**src/rtl/cmd_pkg.sv**
```systemverilog
// Shared types and constants for the command SIPO frame decoder.
// SIPO_CHECKSUM_EN adds the CHECK state used for the trailing checksum byte.
`timescale 1ns/1ps
package cmd_pkg;

    localparam logic [7:0] HDR_BYTE_DEFAULT = 8'hA5;

    localparam logic [1:0] DEST_MOTOR = 2'b00;
    localparam logic [1:0] DEST_SERVO = 2'b01;
    localparam logic [1:0] DEST_PISO  = 2'b10;

    typedef enum logic [2:0] {
        IDLE,
        HUNT,
        CMD,
        PAYLOAD,
`ifdef SIPO_CHECKSUM_EN
        CHECK,
`endif
        DONE
    } state_t;

    // The two top bits of the command byte select the destination; 2'b11 is unused.
    function automatic logic dest_ok(input logic [7:0] id);
        return id[7:6] != 2'b11;
    endfunction

endpackage

```
**src/rtl/sipo_shift.sv**
```systemverilog
// Payload byte shift register (LSB-first) with a beat counter.
// data_next is the register value including the beat being shifted in this cycle.
`timescale 1ns/1ps
module sipo_shift #(
    parameter int PAYLOAD_BYTES = 4
) (
    input  logic                       clk,
    input  logic                       rst,
    input  logic                       clear,
    input  logic                       shift,
    input  logic [7:0]                 din,
    output logic [PAYLOAD_BYTES*8-1:0] data_next,
    output logic                       last
);

    localparam int W  = PAYLOAD_BYTES * 8;
    localparam int CW = $clog2(PAYLOAD_BYTES + 1);

    logic [W-1:0]  data_q;
    logic [W-1:0]  shifted;
    logic [CW-1:0] count_q;

    // New bytes enter at the top so the first payload byte ends up in bits [7:0].
    generate
        if (PAYLOAD_BYTES == 1) begin : g_one
            assign shifted = din;
        end else begin : g_multi
            assign shifted = {din, data_q[W-1:8]};
        end
    endgenerate

    assign data_next = shift ? shifted : data_q;
    assign last      = (count_q == CW'(PAYLOAD_BYTES - 1));

    always_ff @(posedge clk) begin
        if (rst || clear) begin
            data_q  <= '0;
            count_q <= '0;
        end else if (shift) begin
            data_q  <= shifted;
            count_q <= count_q + 1'b1;
        end
    end

endmodule

```
**src/rtl/cmd_sipo.sv**
```systemverilog
// Frame decoder: hunts for HDR_BYTE, latches a command byte and PAYLOAD_BYTES payload bytes.
// Define SIPO_CHECKSUM_EN to require a trailing XOR checksum byte per frame.
`timescale 1ns/1ps
module cmd_sipo
    import cmd_pkg::*;
#(
    parameter int         PAYLOAD_BYTES = 4,
    parameter logic [7:0] HDR_BYTE      = HDR_BYTE_DEFAULT
) (
    input  logic        clk,
    input  logic        rst,
    input  logic        sipo_en,
    input  logic        rd_en,
    input  logic        empty,
    input  logic [7:0]  din,
    output logic        sipo_done,
    output logic        frame_valid,
    output logic        frame_err,
    output logic [7:0]  cmd_id,
    output logic [31:0] cmd_data,
    output logic [1:0]  cmd_dest
);

    localparam int W = PAYLOAD_BYTES * 8;

    state_t       state_q, state_d;
    logic         beat_q;
    logic [7:0]   cmd_byte;
    logic         shift_en, clear, cmd_load, finish, last_beat, frame_bad;
    logic [W-1:0] data_next;
    logic [1:0]   dest_code;

    // The FIFO has no backpressure: a read is taken when rd_en && !empty, and
    // its byte is on din (a "beat") in the following cycle only.
    always_ff @(posedge clk) begin
        if (rst) beat_q <= 1'b0;
        else     beat_q <= rd_en && !empty;
    end

    sipo_shift #(.PAYLOAD_BYTES(PAYLOAD_BYTES)) u_shift (
        .clk       (clk),
        .rst       (rst),
        .clear     (clear),
        .shift     (shift_en),
        .din       (din),
        .data_next (data_next),
        .last      (last_beat)
    );

`ifdef SIPO_CHECKSUM_EN
    logic [7:0] chk_q;

    always_ff @(posedge clk) begin
        if (rst)           chk_q <= '0;
        else if (cmd_load) chk_q <= din;
        else if (shift_en) chk_q <= chk_q ^ din;
    end

    assign frame_bad = !dest_ok(cmd_byte) || (din != chk_q);
`else
    assign frame_bad = !dest_ok(cmd_byte);
`endif

    always_comb begin
        case (cmd_byte[7:6])
            2'b00:   dest_code = DEST_MOTOR;
            2'b01:   dest_code = DEST_SERVO;
            default: dest_code = DEST_PISO;
        endcase
    end

    always_comb begin
        state_d  = state_q;
        shift_en = 1'b0;
        clear    = 1'b0;
        cmd_load = 1'b0;
        finish   = 1'b0;
        if (!sipo_en) begin
            state_d = IDLE;
            clear   = 1'b1;
        end else begin
            case (state_q)
                IDLE: begin
                    state_d = HUNT;
                    clear   = 1'b1;
                end
                // A beat landing in DONE is the first HUNT beat of the next frame.
                HUNT, DONE: begin
                    clear   = 1'b1;
                    state_d = HUNT;
                    if (beat_q && din == HDR_BYTE) state_d = CMD;
                end
                CMD: begin
                    if (beat_q) begin
                        cmd_load = 1'b1;
                        state_d  = PAYLOAD;
                    end
                end
                PAYLOAD: begin
                    if (beat_q) begin
                        shift_en = 1'b1;
                        if (last_beat) begin
`ifdef SIPO_CHECKSUM_EN
                            state_d = CHECK;
`else
                            finish  = 1'b1;
                            state_d = DONE;
`endif
                        end
                    end
                end
`ifdef SIPO_CHECKSUM_EN
                CHECK: begin
                    if (beat_q) begin
                        finish  = 1'b1;
                        state_d = DONE;
                    end
                end
`endif
                default: state_d = IDLE;
            endcase
        end
    end

    always_ff @(posedge clk) begin
        if (rst) state_q <= IDLE;
        else     state_q <= state_d;
    end

    always_ff @(posedge clk) begin
        if (rst)           cmd_byte <= '0;
        else if (cmd_load) cmd_byte <= din;
    end

    // Pulses and decoded fields are registered so they appear during DONE.
    always_ff @(posedge clk) begin
        if (rst) begin
            sipo_done   <= 1'b0;
            frame_valid <= 1'b0;
            frame_err   <= 1'b0;
            cmd_id      <= '0;
            cmd_data    <= '0;
            cmd_dest    <= '0;
        end else begin
            sipo_done   <= finish;
            frame_valid <= finish && !frame_bad;
            frame_err   <= finish && frame_bad;
            if (finish && !frame_bad) begin
                cmd_id   <= cmd_byte;
                cmd_data <= 32'(data_next);
                cmd_dest <= dest_code;
            end
        end
    end

endmodule

```
**config.mk**
```make
export PLATFORM = asap7
export DESIGN_NAME = cmd_sipo
export DESIGN_NICKNAME = d
export VERILOG_FILES = /design/src/rtl/cmd_pkg.sv /design/src/rtl/sipo_shift.sv /design/src/rtl/cmd_sipo.sv
export SDC_FILE = /design/constraint.sdc
export NUM_CORES = 1
export LEC_CHECK = 0
export BUFFER_PORTS_ARGS = -buffer_cell BUFx3_ASAP7_75t_R
export CORE_MARGIN = 3
export CORE_UTILIZATION = 36
export CORNER = BC
export CTS_CLUSTER_DIAMETER = 15
export DETAILED_ROUTE_END_ITERATION = 8
export GPL_ROUTABILITY_DRIVEN = 0
export PLACE_DENSITY_LB_ADDON = 0.25
export SLEW_MARGIN = 25
export SYNTH_ARGS = -nofsm -noshare
export SYNTH_HDL_FRONTEND = slang
export SYNTH_SLANG_ARGS = --single-unit
```
**constraint.sdc**
```tcl
# times in ps, capacitances in fF
create_clock -name clk -period 170 [get_ports clk]
set_input_delay 8.5 -clock clk [delete_from_list [all_inputs] [get_ports clk]]
set_output_delay 8.5 -clock clk [all_outputs]
set_load 1 [all_outputs]
```
==> results of run 1 <==
Yosys cell counts, types with 2 or more instances:
library cell,number
OA211x2,42
OR4x1,4
BUFx12f,4
BUFx6f,7
DFFHQNx1,83
OR3x1,3
AND3x1,4
OR5x1,3
AO21x1,10
XNOR2x2,2
NOR2x1,3
BUFx3,7
OA21x2,4
NAND2x1,35
BUFx4f,3
AND4x1,6
BUFx2,8
OAI22x1,31
INVx1,83
flip-flops by register name, summed over array words and instances (netlist names):
register and count:
cmd_id 8, cmd_dest 1, cmd_data 32, cmd_byte 8, u_shift.data_q 24, u_shift.count_q 3
frame_err 1, state_q 3, sipo_done 1, beat_q 1, frame_valid 1
per-stage QoR:
step	total power, W	std cells	hold slack [ps]	setup TNS (ps)	worst slack, ps
after global placement	0.000806	489	20.9	-273	-11.5
after floorplan	0.000791	354	8.51	0	0.863
final	0.00127	540	1.24	-10.2	-1.26
after CTS	0.00128	534	0.0979	0	0.688
after global routing	0.00130	540	0.475	-172	-7.54
after detailed placement	0.000806	489	21.0	-291	-13.4
placed cells by master, fill, tap and decap left out, drive strengths merged:
master / instances
BUF: 127
INV: 87
DFFHQN: 83
OA211: 42
NAND2: 35
OAI22: 31
AO21: 11
AND4: 6
OR4: 4
OA21: 4
AND3: 4
NOR2: 4
OR5: 3
OR3: 3
XNOR2: 2
AND5: 2
OAI21: 1
AND2: 1
AO22: 1
OR2: 1
OA31: 1
AO211: 1
AOI21: 1
CKINVDC: 1
cell families after synthesis:
group,synth area share
AND/OR/NAND/NOR,0.122
flip-flops,0.489
buffers and inverters,0.148
AO/OA/AOI/OAI,0.235
XOR/XNOR,0.00648
routing by layer:
layer	routed length (um)	vias up	global-route usage	share of wire
M1	-	1357	-	-
M7	0	-	0	0
M2	421	1723	0.0819	0.40
M6	0	0	0	0
M3	474	110	0.0741	0.45
M4	91	44	0.0224	0.087
M5	60	0	0.0195	0.057
path summary, 6_finish.rpt:
path                          endpoint
max reg2reg   cmd_data[3]$_SDFFE_PP0P_
max           cmd_data[3]$_SDFFE_PP0P_
min reg2reg  cmd_data[18]$_SDFFE_PP0P_
min          cmd_data[30]$_SDFFE_PP0P_
cell type report:
class / instances / area, um^2 / area share
timing repair buffer: 115 / 10.6 / 0.174
tap: 84 / 2.45 / 0.0402
multi-input combinational: 158 / 18.1 / 0.296
inverter: 84 / 3.70 / 0.0607
clock inverter: 4 / 0.598 / 0.00980
sequential: 83 / 24.2 / 0.398
clock buffer: 12 / 1.34 / 0.0220
worst max-delay path, delay by kind of cell (launching register included):
family / cells / cell delay [ps]
AND/OR/NAND/NOR: 2 / 66
flip-flops: 1 / 49
buffers and inverters: 2 / 32
AO/OA/AOI/OAI: 1 / 10
where the power goes:
group	switching [W]	internal, W
logic	0.0000285	0.0000296
clock network	0.000271	0.000206
registers	0.00000167	0.000732
timing repair:
action | in CTS | in global routing
cloned | 0 | 2
gates resized for setup | 2 | 8
hold buffers | 27 | 1
pin swaps | 0 | 16
hold endpoints to repair | 38 | 1
setup buffers | 2 | 3
endpoints found under the setup margin | 55 | 39
==> flow_results.org, run 1 <==
** Synth
- After synthesis the netlist holds a flip-flop and latch count of 83.
- Number of warnings issued by yosys :: 1
- Most instantiated flip-flop cell in the synthesis netlist :: DFFHQNx1
- Largest area contributor in the synthesized netlist :: DFFHQNx1
- Fraction of registers with async set/reset :: 0
- In the synthesized netlist, the number of instances is 354.
- The mapped netlist covers 49.5 um^2.
- Post-synthesis area per instance :: ~0.14 um^2
- The number of nets handed over by synthesis was 367.
- The share of synthesized area in the top cell type comes to 0.489.
- The netlist uses 31 different library cells.
- Cell types with the largest area share after synthesis :: DFFHQNx1 (49%), OA211x2 (9.9%), OAI22x1 (9.1%)
- Register area share after synthesis :: 0.489

** Clocking
- Clock input transition at the sequential cells of the worst setup and hold paths :: 20 ps
- Clk sink count :: 83
- The tree is rooted in a BUFx4.
- The clock reaches the later pin of the worst-skew pair after 48 ps.
- CTS Buf Count :: 9
- The H-tree was split into 3 levels.
- TritonCTS built the clock tree.
- In this run the deepest clock path goes through 2 buffers.

** Run
- The tool flagged a number of max-cap violations equal to 0.

** Finish
- Once layout is complete, the utilization of the core stands at 0.461.
- The repair_antennas step left the layout with diodes totalling 0.
- At the end of the flow, the number of nets in the layout was 464.
- The finished cells cover 61.0 um^2.
- In the final layout, the share of cells above drive strength 1 is 0.423.
- Count of fill cells added during filler insertion :: 714
- Relative to the synthesized area, the layout overhead comes to 23.2%.

** Worst setup path
- Data arrives at the worst endpoint at 208 ps.
- Critical path data required time :: just over 200 ps
- Number of cells on the worst reg-to-reg path :: 5
- Cell chain of the critical path :: INVx2, OR5x1, OR3x2, BUFx4f, OAI22x1
- The startpoint identified for the worst register-to-register timing path is state_q[2]$_SDFFE_PP0P_.
- In this run the worst path has a maximum fanout of 6.
- Kind of end point of the critical path :: flop
- In this design, the stage delay of the slowest critical-path cell is 49 ps.
- Across all register-to-register paths, the minimum setup slack is -1 ps.
- On the critical path, the stage with the largest delay is an instance of DFFHQNx2.
- Startpoint of the worst setup timing path :: state_q[2]$_SDFFE_PP0P_
- STA classifies the critical path startpoint as a flop.
- Kind of critical path :: reg2reg

** STA
- Once routing completed, OpenROAD measured the worst setup slack at -1.26 ps.
- Derived from the worst setup path, the maximum achievable clock frequency is between 5000 and 6000 MHz.
- For the finished layout, the period the worst path requires is 171 ps.
- Setup violations remaining at the end of the flow were counted as 12.
- At the pin with the least slew margin, the transition time is ~50 ps.
- The number of max-slew violations in the final report is 0.
- Final hold vios :: 0
- Measured against its own limit, the worst slew margin works out to 0.844.
- Unrepaired setup endpoints after global routing :: yes
- Share of the cycle needed by the critical path after routing :: 1.01
- Clock skew :: 2.88 ps

** Global routing
- Total global-route track usage :: 0.0403
- The first global-routing pass estimated 1630 um of wire.
- The total overflow left after global routing is 0.
- Largest net degree at the start of global routing :: 24
- The number of global-route vias before repair came to 3177.

** Die
- The floorplan has 42 rows.
- Vertical die dimension :: 17.7 um
- Standard cell core area :: 132 um^2
- Effective utilization at floorplan :: 0.374
- In this run the count of I/O pins placed on the die edge is 58.
- The die is between 15 and 20 um wide.
- The die covers 314 um^2.

** Power
- Worst IR Drop VDD :: 0.00707 V
- For this design the static power due to leakage is approximately 41 nW.
- For this design the ratio of total power to cell area is ~21000 mW/mm^2.

** Detailed routing
- Antenna Violating Nets Remaining :: 0
- Mean number of vias per cell :: 5.99
- After detailed routing, the total wire length is 1050 um.
- Initial drt markers :: 78
- After detailed routing, the number of remaining DRC violations is 0.
- Dividing the detail-routed wire length by the instance count gives 1.94 um.
- DRT Pass-1 Iters :: 2
- The routed layout has 3234 vias.

** Hold path
- The worst hold path begins at din[6].
- The worst hold path was traced through 5 stages.
- The worst hold path belongs to the class in2reg.

** Place
- After legalization and detailed placement, the total HPWL measured between 700 and 800 um.
- IO Port Bufs :: 57
- Cell area reported after detailed placement :: 55.9 um^2

** Run status
- Run status :: finished with violations
- The checks that failed: negative setup slack.
Power figures use the tool's default switching activity.
==> run 2, diff against run 1 <==
--- a/config.mk
+++ b/config.mk
@@ -16,4 +16,6 @@
 export SLEW_MARGIN = 25
 export SYNTH_ARGS = -nofsm -noshare
 export SYNTH_HDL_FRONTEND = slang
+export SYNTH_HIERARCHICAL = 1
+export SYNTH_MINIMUM_KEEP_SIZE = 0
 export SYNTH_SLANG_ARGS = --single-unit
==> run 2 against run 1 <==
The flow still finishes with violations (negative setup slack). Cell count rose by 15%. Design area rose by 16%. Synthesized cell count rose by 18%. Total power rose by 20%. Highest routed layer unchanged. Register-to-register slack got worse by 9.6 ps.
==> flow_results.org, run 2 <==
** Run status
- Run status :: finished with violations
- The final reports fail on negative setup slack.

** Clocking
- The total CTS buffers came to 9 (unchanged).
- Maximum buffer depth of the clock tree :: 2 (unchanged)
- Worst skew pair latency :: 49 ps (about the same)
- The CTS clock-pin slew for the worst setup and hold paths is 21 ps (about the same).
- TritonCTS built the clock tree.
- Number of H-tree branching levels :: 3 (unchanged)
- Clk sink count :: 91 (+9.6%)
- Cell at the root of the clock tree :: BUFx4

** Detailed routing
- Initial drt markers :: 68 (-13%)
- The mean number of vias per cell came to 6.35 (+6.0%).
- The final wirelength came to 1280 um (+22%).
- The count of antenna-violating nets left after detailed routing is 0 (unchanged).
- Total via count in the routed design :: 3941 (+22%)
- The remaining routing DRC violations is 0 (unchanged).
- The number of iterations in the first detailed-routing pass came to 4 (+2).
- The average routed wire per standard cell was 2.07 um (+6.5%).

** Worst setup path
- Cell chain of the critical path :: INVx2, AND5x2, BUFx6f, BUFx12f, BUFx12f, AO21x1, OA211x2
- The longest individual stage delay on the worst path came to 46 ps (-2 ps).
- Slowest-stage cell, CP :: DFFHQNx2
- The critical path in this run is classified as reg2reg.
- Category of the worst setup path launch point :: flop
- Setup slack, reg-to-reg :: -11 ps (-10 ps)
- Among the stages of the critical path, the cell type that occurs most often is BUFx12f.
- Critical path data required time :: 212 ps (+5 ps)
- In this design, the largest share of critical-path delay is due to buffers and inverters.
- Data arrival time of the critical path :: 223 ps (+15 ps)
- STA classifies the critical path endpoint as a flop.
- Total buffers and inverters traversed by the critical path :: 4 (+2)
- Largest fanout on the critical path :: 6 (unchanged)

** Global routing
- Largest net degree at the start of global routing :: 27 (+13%)
- Total global-route track usage :: 0.0452 (+0.00492)
- The first-pass GRT wire length is 1970 um (+20%).
- Total grt overflow :: 0 (unchanged)
- The number of global-route vias before repair was 3668 (+15%).

** Synth
- Synthesized-area fraction occupied by adder cells :: 0 (unchanged)
- Counting instances in the post-synthesis netlist gives the leading cell types as DFFHQNx1 (91), INVx1 (62), OA211x2 (50).
- The share of flip-flops with an asynchronous set or reset came to 0 (unchanged).
- The fraction of post-synthesis cell area in the top cell type by area is 0.472 (-0.0174).
- The count of yosys warnings during synthesis is 33 (+32).
- After synthesis, the largest family of logic cells by area is compound AO/OA/AOI/OAI gates.
- Synthesized instance count :: 416 (+18%)
- Among all cell types in the netlist, the one instantiated most often is DFFHQNx1.
- The per-instance average area after synthesis was 0.135 um^2 (-3.3%).
- Simple logic cell fraction of the synthesized area :: 0.167 (+0.0449)
- Register area share after synthesis :: 0.472 (-0.0174)
- Flip-flop and latch count after synthesis :: 91 (+9.6%)
- Number of nets in the synthesized netlist :: 429 (+17%)
- Most instantiated flip-flop cell in the synthesis netlist :: DFFHQNx1
- Xor and xnor area share after synthesis :: 0.00285 (-0.00363)
- Area fraction in compound gates after synthesis :: 0.252 (+0.0174)
- Largest area contributor in the synthesized netlist :: DFFHQNx1
- The synthesized cell area is 56.3 um^2 (+14%).
- The distinct cell type count after synthesis came to 29 (-6.5%).
- Cell types with the largest area share after synthesis :: DFFHQNx1 (47%), OA211x2 (10%), AND2x2 (7.3%)

** Die
- Effective utilization at floorplan :: 0.371 (-0.00298)
- I/O Pins :: 58 (unchanged)
- The width of the die came to 18.5 um (+4.4%).
- Standard cell core area :: 152 um^2 (+15%)
- The area of the die is 342 um^2 (+8.9%).
- The count of standard-cell rows came to 45 (+7.1%).
- Vertical die dimension :: 18.5 um (+4.4%)

** Finish
- The cell area after layout came to 71.0 um^2 (+16%).
- Leaving out fill and tap cells, the most frequent cells in the layout are DFFHQNx1 (89), BUFx3 (85), INVx1 (61), OA211x2 (50).
- Synth-to-Final Area Change :: 26.2%
- The number of antenna cells inserted is 0 (unchanged).
- Fin nets :: 539 (+16%)
- Final non-filler cell total :: 621 (+15%)
- The largest registers in the layout are cmd_data: 32 flops, u_shift/data_q: 32 flops.
- The share of post-route cells with drive strength above 1 was 0.520 (+0.0965).
- The library cell used most frequently in the layout, excluding fill and tap cells, is DFFHQNx1.
- Count of fill cells added during filler insertion :: 771 (+8.0%)

** STA
- Least-Margin Pin Slew :: 47.4 ps (-2.62 ps)
- The number of max-slew violations in the final report is 0 (unchanged).
- The number of failing setup endpoints in the final timing report came to 49 (+37).
- Share of the cycle needed by the critical path after routing :: 1.06 (+0.0566)
- The post-route worst setup slack is -10.9 ps (-9.63 ps).
- Worst slew margin :: 0.852 (+0.00819)
- The maximum operating frequency is 5530 MHz (-5.3%).
- The clock skew is 3.08 ps (+0.206 ps).
- Unrepaired setup endpoints after global routing :: yes
- The final number of hold-violating endpoints came to 0 (unchanged).
- Minimum clock period :: 181 ps (+9.63 ps)
- Final-layout worst hold slack :: 3.18 ps (+1.95 ps)

** Hold path
- The tightest min-delay check is of the in2reg type.

** Power
- The worst IR drop on VDD is 0.00810 V (+15%).
- Power density normalized to cell area :: 21500 mW/mm^2 (+3.4%)
- The static leakage came to 54.6 nW (+33%).

** Place
- The number of input and output port buffers inserted was 57 (unchanged).
- HPWL after DPL :: 903 um (+19%)
- The placed standard-cell area was 64.4 um^2 (+15%).
- The instance count after placement with tap cells included is 568 (+16%).
- Pre-CTS setup slack :: -15.2 ps (-1.78 ps)

** Run
- The max-capacitance violation count is 0 (unchanged).
-- run 2: area by class of cell --
cell class	count	area (um^2)	area share
Timing Repair Buffer	129	12.2	0.172
Clock buffer	14	2.38	0.0335
Tap cell	90	2.62	0.0370
Multi-Input combinational cell	231	24.1	0.340
Inverter	64	2.87	0.0405
Clock inverter	2	0.190	0.00267
Sequential cell	91	26.6	0.374
-- run 2: path summary, 6_finish.rpt --
path	from	endpoint	depth (start not counted)
max	state_q[1]$_SDFFE_PP0P_	cmd_data[20]$_SDFFE_PP0P_	7
min reg2reg	cmd_id[7]$_SDFFE_PP0P_	cmd_id[7]$_SDFFE_PP0P_	1
min	rd_en	beat_q$_SDFF_PP0_	5
max reg2reg	state_q[1]$_SDFFE_PP0P_	cmd_data[20]$_SDFFE_PP0P_	7
-- run 2: cells by family after synthesis --
| group | after synthesis |
|---|---|
| compound gates | 133 |
| simple gates | 97 |
| buf+inv | 94 |
| flops | 91 |
| xor+xnor | 1 |
-- run 2: report_power, final --
| group | total [W] | internal (W) | switching (W) |
|---|---|---|---|
| registers | 0.000803 | 0.000802 | 0.000000819 |
| clock network | 0.000680 | 0.000384 | 0.000296 |
| logic | 0.0000452 | 0.0000244 | 0.0000207 |
| total | 0.00153 | 0.00121 | 0.000317 |
-- run 2: timing repair --
item	in CTS	in global routing
setup buffers	3	2
pin swaps	1	1
endpoints found under the setup margin	60	73
hold buffers	26	1
gates resized for setup	5	18
gates cloned	3	2
endpoints found under the hold margin	32	1
-- run 2: metrics by stage --
step                setup TNS [ps]  utilization  total power, W
floorplan                    -1543            -        0.000850
global placement              -443        0.425        0.000867
detailed placement            -494        0.425        0.000867
CTS                           -206        0.461         0.00153
global route                  -513        0.468         0.00156
finish                        -253        0.468         0.00153
-- run 2: layer usage --
layer  routed length, um  part of all wire  up-vias  GRT usage
M5                    56             0.044        0     0.0196
M4                   121             0.094       46     0.0202
M7                     0                 0        -          0
M2                   527              0.41     2129     0.0983
M6                     0                 0        0          0
M3                   577              0.45      185     0.0830
M1                     -                 -     1581          -
-- run 2: worst register-to-register path, stage by stage, from the launching register on --
cell	delay [ps]
DFFHQNx2	46
INVx2	9
AND5x2	35
BUFx6f	20
BUFx12f	17
BUFx12f	16
AO21x1	13
OA211x2	19
